## src/rtl/csr_apb_slave.sv

```systemverilog
// APB3 slave for the ALU CSR block: decodes six CSR addresses, strobes the
// operand registers, feeds FIFO_IN, drains FIFO_OUT and counts bus errors.
`timescale 1ns/1ps

module csr_apb_slave #(
    parameter int                    ADDR_W    = 3,
    parameter int                    DATA_W    = 32,
    parameter int                    RES_W     = 25,
    parameter int                    OP_W      = 2,
    parameter logic [2**OP_W-1:0]    VALID_OPS = 4'b0110,
    parameter int                    START_POS = 2,
    parameter int                    RD_WAIT   = 1,
    parameter int                    ERR_W     = 8
) (
    input  logic              clk,
    input  logic              rst_n,
    input  logic [ADDR_W-1:0] paddr,
    input  logic              psel,
    input  logic              penable,
    input  logic              pwrite,
    input  logic [DATA_W-1:0] pwdata,
    output logic              pready,
    output logic              pslverr,
    output logic [DATA_W-1:0] prdata,
    output logic [2:0]        wr_en,
    output logic [DATA_W-1:0] wr_data,
    input  logic              full_in,
    output logic              w_en_in,
    input  logic              empty_out,
    input  logic [RES_W-1:0]  final_result,
    input  logic [RES_W-1:0]  fifo_out_status,
    output logic              r_en_out,
    output logic [1:0]        fsm_state
);

    // APB handshake: a transfer is set up when psel=1 and penable=0, then held
    // with penable=1; it completes in the cycle where psel=1 and pready=1.
    // pslverr and prdata are meaningful only in that completion cycle.

    typedef enum logic [1:0] {
        IDLE   = 2'd0,
        SETUP  = 2'd1,
        ACCESS = 2'd2
    } state_t;

    localparam logic [ADDR_W-1:0] A_CTRL   = ADDR_W'(0);
    localparam logic [ADDR_W-1:0] A_RES    = ADDR_W'(3);
    localparam logic [ADDR_W-1:0] A_STATUS = ADDR_W'(4);
    localparam logic [ADDR_W-1:0] A_ERRCNT = ADDR_W'(5);
    localparam logic [ADDR_W-1:0] A_LIMIT  = ADDR_W'(6);
    localparam logic [ERR_W-1:0]  ERR_MAX  = {ERR_W{1'b1}};

    state_t              state;
    state_t              state_next;
    logic [ADDR_W-1:0]   acc_addr;
    logic                acc_write;
    logic                acc_err;
    logic [3:0]          wait_cnt;
    logic [ERR_W-1:0]    err_cnt;

    logic                is_reg;
    logic                is_res;
    logic                op_ok;
    logic                setup_err;
    logic [3:0]          setup_wait;
    logic                done;
    logic                ok_done;

    // Error decode works on the live bus; APB keeps it stable through SETUP.
    always_comb begin
        is_reg    = (paddr < ADDR_W'(3));
        is_res    = (paddr == A_RES);
        op_ok     = VALID_OPS[pwdata[OP_W-1:0]];
        setup_err = 1'b0;
        if (paddr >= A_LIMIT)
            setup_err = 1'b1;
        if (!pwrite && is_reg)
            setup_err = 1'b1;
        if (pwrite && !is_reg)
            setup_err = 1'b1;
        if (pwrite && is_reg && full_in)
            setup_err = 1'b1;
        if (!pwrite && is_res && empty_out)
            setup_err = 1'b1;
        if (pwrite && (paddr == A_CTRL) && !op_ok)
            setup_err = 1'b1;
        setup_wait = (!pwrite && !setup_err) ? 4'(RD_WAIT) : 4'd0;
    end

    always_ff @(posedge clk or negedge rst_n) begin
        if (!rst_n)
            state <= IDLE;
        else
            state <= state_next;
    end

    always_comb begin
        state_next = state;
        pready     = 1'b0;
        case (state)
            IDLE: begin
                if (psel && !penable)
                    state_next = SETUP;
            end
            SETUP: begin
                state_next = ACCESS;
            end
            ACCESS: begin
                pready = (wait_cnt == 4'd0);
                if (!psel || wait_cnt == 4'd0)
                    state_next = IDLE;
            end
            default: begin
                state_next = IDLE;
            end
        endcase
    end

    assign fsm_state = state;
    assign pslverr   = pready && acc_err;
    assign done      = pready && psel;
    assign ok_done   = done && !acc_err;
    assign r_en_out  = pready && !acc_err && !acc_write && (acc_addr == A_RES);

    always_comb begin
        wr_en = 3'b000;
        if (ok_done && acc_write && acc_addr < ADDR_W'(3))
            wr_en = 3'b001 << acc_addr[1:0];
    end

    always_comb begin
        prdata = '0;
        if (pready && !acc_err && !acc_write) begin
            case (acc_addr)
                A_RES:    prdata = DATA_W'(final_result);
                A_STATUS: prdata = DATA_W'({empty_out, full_in, fifo_out_status});
                A_ERRCNT: prdata = DATA_W'(err_cnt);
                default:  prdata = '0;
            endcase
        end
    end

    // Transfer context; the wait counter only moves while psel is held.
    always_ff @(posedge clk or negedge rst_n) begin
        if (!rst_n) begin
            acc_addr  <= '0;
            acc_write <= 1'b0;
            acc_err   <= 1'b0;
            wr_data   <= '0;
            wait_cnt  <= 4'd0;
        end else if (state == SETUP) begin
            acc_addr  <= paddr;
            acc_write <= pwrite;
            acc_err   <= setup_err;
            wr_data   <= pwdata;
            wait_cnt  <= setup_wait;
        end else if (state == ACCESS && psel && wait_cnt != 4'd0) begin
            wait_cnt  <= wait_cnt - 4'd1;
        end
    end

    always_ff @(posedge clk or negedge rst_n) begin
        if (!rst_n)
            w_en_in <= 1'b0;
        else
            w_en_in <= ok_done && acc_write && (acc_addr == A_CTRL) && wr_data[START_POS];
    end

    // Saturating error count; a successful ERRCNT read clears it after returning it.
    always_ff @(posedge clk or negedge rst_n) begin
        if (!rst_n)
            err_cnt <= '0;
        else if (done && acc_err) begin
            if (err_cnt != ERR_MAX)
                err_cnt <= err_cnt + ERR_W'(1);
        end else if (ok_done && !acc_write && acc_addr == A_ERRCNT)
            err_cnt <= '0;
    end

endmodule

```

## config.mk

```make
export PLATFORM = ihp-sg13g2
export DESIGN_NAME = csr_apb_slave
export DESIGN_NICKNAME = d
export VERILOG_FILES = /design/src/rtl/csr_apb_slave.sv
export SDC_FILE = /design/constraint.sdc
export NUM_CORES = 1
export LEC_CHECK = 0
export BUFFER_PORTS_ARGS = -buffer_cell sg13g2_buf_2
export CAP_MARGIN = 20
export CORE_MARGIN = 20
export CORE_UTILIZATION = 30
export CTS_CLUSTER_DIAMETER = 120
export CTS_CLUSTER_SIZE = 7
export DETAILED_ROUTE_END_ITERATION = 10
export GPL_TIMING_DRIVEN = 0
export SLEW_MARGIN = 20
export SYNTH_ARGS = -nofsm -noshare
export SYNTH_HDL_FRONTEND = slang
export SYNTH_SLANG_ARGS = --single-unit
```

## constraint.sdc

```tcl
create_clock -name clk -period 3.7 [get_ports clk]
set_input_delay 0.555 -clock clk [delete_from_list [all_inputs] [get_ports clk]]
set_output_delay 0.555 -clock clk [all_outputs]
set_load 0.01 [all_outputs]
```

=== Word-level counts from Yosys, hierarchy flattened ===
Index checks and enable logic that the tools add are counted.
W data, S select, Z words.

* Register bits after elaboration: 52
* Input port bits: 92
* Output and inout port bits: 73
* Word-level logic and storage cells: 89

* $add $sub $neg: 2
* Magnitude comparators: 4
* Eq/ne operators: 10
* Shift operators: 1
* Muxes and demuxes: 21
* Reductions and logical operators: 43

{| class="wikitable"
|+ Operators with widths
! cell !! number
|-
| $pmux W27 S3 || 1
|-
| $mux W27 || 1
|-
| $logic_and A1 B1 Y1 || 25
|-
| $mux W8 || 3
|-
| $mux W1 || 9
|-
| $add A8 B1 Y8 const B || 1
|-
| $logic_not A1 Y1 || 8
|-
| $mux W4 || 2
|-
| $ne A8 B8 Y1 const B || 1
|-
| $eq A3 B2 Y1 const B || 2
|-
| $eq A3 B3 Y1 const B || 2
|-
| $logic_not A3 Y1 || 2
|-
| $lt A3 B2 Y1 const B || 2
|-
| $pmux W2 S3 || 1
|-
| $logic_not A4 Y1 || 1
|-
| $mux W2 || 2
|-
| $ne A2 B2 Y1 const B || 2
|-
| $reduce_and A2 Y1 || 2
|-
| $reduce_bool A2 Y1 || 2
|-
| $reduce_bool A4 Y1 || 1
|-
| $sub A4 B1 Y4 const B || 1
|-
| $ge A3 B3 Y1 const B || 1
|-
| $lt A2 B3 Y1 const B || 1
|-
| $mux W3 || 1
|-
| 7 further kinds || 7
|}

=== Logic depth before layout (Yosys ltp) ===
* Depth in word-level cells: 11
* Depth in mapped cells: 6
* Gate-level depth less buffers: 4

=== Worst setup path before layout ===
No wires, ideal clock.

* Kind: flip-flop to output port
* Start: register wait_cnt[1]
* End: output port prdata[1]
* Arrival: 1.126 ns
* Required time: 3.145 ns
* Path slack: 2.019 ns
* Stages on the path, launching flop included: 7
* Buffers on the path: 2
* Cells stage by stage: dfrbpq_1 or4_1 buf_4 nor4_2 buf_8 nand3_1 nand3_1

* Longest elaborated chain between the ends: 5

{| class="wikitable"
|+ RTL lines
! item !! line !! source
|-
| start: declaration || 58 || <nowiki>logic [3:0] wait_cnt;</nowiki>
|-
| start signal: assignment || 156 || <nowiki>wait_cnt <= setup_wait;</nowiki>
|-
| start signal: assignment || 158 || <nowiki>wait_cnt <= wait_cnt - 4'd1;</nowiki>
|-
| $logic_not A4 Y1 || 109 || <nowiki>pready = (wait_cnt == 4'd0);</nowiki>
|-
| $mux W1 || 100 || <nowiki>case (state)</nowiki>
|-
| $logic_and A1 B1 Y1 (2 in series) || 133 || <nowiki>if (pready && !acc_err && !acc_write) begin</nowiki>
|-
| $mux W27 || 133 ||
|-
| end: declaration || 24 || <nowiki>output logic [DATA_W-1:0] prdata,</nowiki>
|}

No other way between the ends.

=== Worst setup path after layout ===
* Start: register wait_cnt[0]
* End: output port prdata[15]

The elaborated chain is that of the path after synthesis.

==> results.txt <==
Clock share of power -> 0.110
Worst slew slack as a fraction of its limit -> 0.824
Clock input transition at the sequential cells of the worst setup and hold paths -> 0.05 ns
Count of nets left with antenna violations after detail routing -> 0
Top cells by area, synth -> sg13g2_dfrbpq_1, sg13g2_mux2_1, sg13g2_nand3_1, sg13g2_o21ai_1, sg13g2_inv_1
Via Count -> 2,721
Synthesized area per cell -> 16.8 µm²
Path class of the lowest-slack min-delay path -> reg -> reg
Horiz. Die Dim -> 170 µm
Routed wl Metal3 -> 6.77 mm
Power Density -> 279 nW/µm²
Std-Cell Rows -> 33
TritonCTS Buffers -> 9
Final count of negative-setup-slack endpoints -> 0
Sequential group share of total power -> 0.603
Total gr overflow -> 0
Unrepaired setup endpoints after global routing -> false
CTS Buffer Depth -> 2
Max capacitance violation total -> 0
Proportion of power drawn by combinational gates -> 0.287
Category of the worst setup path launch point -> flop
Share of the clock period used by the worst path -> 0.663
Post-layout nets -> 594
Area of the core region -> 16,200 µm²
Routability congestion estimate from global placement -> 0.595
Worst R2R Path Depth -> 6
Slew at the pin closest to its max-slew limit -> 0.441 ns
Sequential cell area fraction in the yosys report -> 0.500
Filler Cell Count -> 1,023
Count of placed standard cells including taps -> 491
Setup ws final -> 1.25 ns
Share of layout cells above drive strength 1 -> 0.349
Number of storage elements in the synthesis netlist -> 52
Placement Cell Area -> 6750 µm²
Antenna cell count -> 0
Number of H-tree levels -> 3
Synthesized instance count -> 303
Most used flip-flop cell after synthesis -> sg13g2_dfrbpq_1
Cell accounting for the most synthesized area -> sg13g2_dfrbpq_1
Reg2reg end -> w_en_in$_DFF_PN0_
Top-level I/O count -> 165
Final design area excluding fillers -> 6900 µm²
Number of sinks driven by the clock tree -> 52
Worst hold-check slack -> 0.294 ns
Largest net degree at the start of global routing -> 9
Die Footprint -> 29,000 µm²
Internal -> 1.42 mW
Cell depth of the worst min-delay path -> 2
Worst setup slack for register-to-register paths -> 2.17 ns
Switch Pwr -> 0.504 mW
Destination of the worst hold path -> wait_cnt[3]$_DFFE_PN0P_
Max-fanout violation count -> 0
Antenna violations before repair -> 0
Nature of the critical path endpoint -> output port
Clock insertion delay at the later pin of the skew report -> 0.23 ns
CTS Root Cell -> sg13g2_buf_4
Result of the run -> finished, final reports clean
CP max FO -> 8
CTS hold repair buffers -> 0
Peak Freq -> 0.408 GHz
Cell leakage power -> 621 nW
Number of global-route vias before repair -> 2,893
Total of buffers placed on input and output ports -> 159
Number of tap cells added at floorplan -> 0
Routed wirelength normalized by instance count -> 28.2 µm
Wire length the detailed router placed on Metal2 -> 7.31 mm
Post-Synthesis Cell Area -> 5090 µm²
Detailed-route vias per instance -> 5.40
First-pass GRT wire length -> 20.3 mm
Final routed DRC violation total -> 0
HPWL after DPL -> 12.1 mm
TritonCTS clock tree -> done
Setup bufs post-CTS -> 0
Metal4 wire length -> 119 µm
Hold Crit Start -> wait_cnt[3]$_DFFE_PN0P_
Post-cts repair resize count -> 0
Syn. warnings -> 1
Launch point of the worst reg-to-reg path -> wait_cnt[0]$_DFFE_PN0P_
Final period demand of the worst path -> 2.45 ns
Highest metal used -> Metal4
Worst Path Class, Setup -> reg -> out
Arrival time of the worst setup path -> 1.90 ns
Required @ worst endpoint -> 3.14 ns
Overall die height -> 170 µm
Final total power -> 1.92 mW
Maximum VDD drop -> 2640 µV
Overall track demand over capacity in global routing -> 0.0634
Switching part of the total power -> 0.262
Final worst clock skew -> 0.00800 ns
Synth top area share -> 0.500
Hold violation total from the final report -> 0
Total negative setup slack -> 0 ns
Post-synthesis cell type count -> 29
Iteration-0 DRC Markers -> 111
Effective utilization at floorplan -> 0.314
Final WL -> 14.2 mm
First-pass iteration count of the detailed router -> 4
Non-filler instance count after layout -> 504
Post-place setup slack -> 1.53 ns
Final core utilization -> 0.425
Area overhead of the layout relative to synthesis -> 35.4%
Final Max Slew Viols -> 0
-- flip-flops by register name (all words and copies together) (netlist names) --
| signal | flops |
|---|---|
| wait_cnt | 4 |
| acc_err | 1 |
| acc_write | 1 |
| fsm_state | 2 |
| wr_data | 32 |
| acc_addr | 3 |
| w_en_in | 1 |
| err_cnt | 8 |
-- synth_stat cells (3+ instances only) --
library cell and n:
sg13g2_nand4_1 7, sg13g2_xnor2_1 3, sg13g2_nand2b_1 3, sg13g2_buf_1 15, sg13g2_mux2_1 32, sg13g2_nor4_1 6
sg13g2_a221oi_1 3, sg13g2_buf_8 3, sg13g2_inv_1 34, sg13g2_a21oi_1 6, sg13g2_dfrbpq_1 52, sg13g2_o21ai_1 32
sg13g2_a22oi_1 6, sg13g2_nor3_1 6, sg13g2_nor2b_1 6, sg13g2_nand3_1 48, sg13g2_nor2_1 7, sg13g2_nand2_1 14
sg13g2_and2_1 6
-- how the worst max path moves through the flow --
stage                             from         end  slack (ns)  depth (start not counted)
6_report       wait_cnt[0]$_DFFE_PN0P_  prdata[15]        1.25                         10
5_1_grt        wait_cnt[1]$_DFFE_PN0P_  prdata[15]        1.10                         10
4_1_cts        wait_cnt[0]$_DFFE_PN0P_  prdata[15]        1.25                         10
3_5_place_dp   wait_cnt[0]$_DFFE_PN0P_  prdata[15]        1.53                         10
3_3_place_gp   wait_cnt[0]$_DFFE_PN0P_    wr_en[2]        1.76                          6
2_1_floorplan  wait_cnt[1]$_DFFE_PN0P_   prdata[1]        2.02                          6
-- power groups by stage --
stage	Clock [mW]	Sequential [mW]	Combinational, mW
6_report	0.212	1.16	0.551
5_1_grt	0.242	1.18	0.606
4_1_cts	0.221	1.16	0.559
3_5_place_dp	0	1.17	0.562
3_3_place_gp	0	1.17	0.527
2_1_floorplan	0	1.17	0.285
-- area by class of cell --
type / count / area (µm²) / share of cell area
Timing Repair Buffer: 184 / 1620 / 0.235
Clock inverter: 4 / 21.8 / 0.00316
Multi-Input combinational cell: 196 / 2150 / 0.311
Buffer: 20 / 209 / 0.0302
Inverter: 34 / 185 / 0.0268
Tie cell: 5 / 36.3 / 0.00526
Clock buffer: 9 / 131 / 0.0189
Sequential cell: 52 / 2550 / 0.369
-- worst max-delay path, cell delays in order, from the launching register on --
cell             delay [ns]
sg13g2_dfrbpq_1        0.23
sg13g2_or4_1           0.22
sg13g2_buf_4           0.10
sg13g2_nor3_2          0.13
sg13g2_buf_1           0.22
sg13g2_nand2_2         0.09
sg13g2_buf_1           0.18
sg13g2_buf_4           0.12
sg13g2_buf_1           0.15
sg13g2_o21ai_1         0.12
sg13g2_buf_2           0.11
-- logic make-up after synthesis --
family                    Yosys count  share of synthesized area
xor gates and xnor gates            4                     0.0114
muxes                              32                      0.114
AOI/OAI and AO/OA                  47                     0.0890
and+or+nand+nor                   113                      0.207
other                               1                    0.00142
DFF                                52                      0.500
buffers and inverters              54                     0.0773
-- routing by layer --
metal	up-vias	track usage
Metal1	1488	-
Metal2	1191	0.145
Metal3	42	0.112
Metal4	0	0
Metal5	-	0
-- cell usage in the layout, fill, tap and decap left out, drive strengths merged, types with 7 or more instances in the layout --
master / count
buf: 213
dfrbpq: 52
inv: 38
mux2: 32
nand2: 15
nand3: 48
nand4: 7
nor2: 7
nor3: 7
nor4: 7
o21ai: 32
Note: power is estimated with default switching activity, not from simulation.
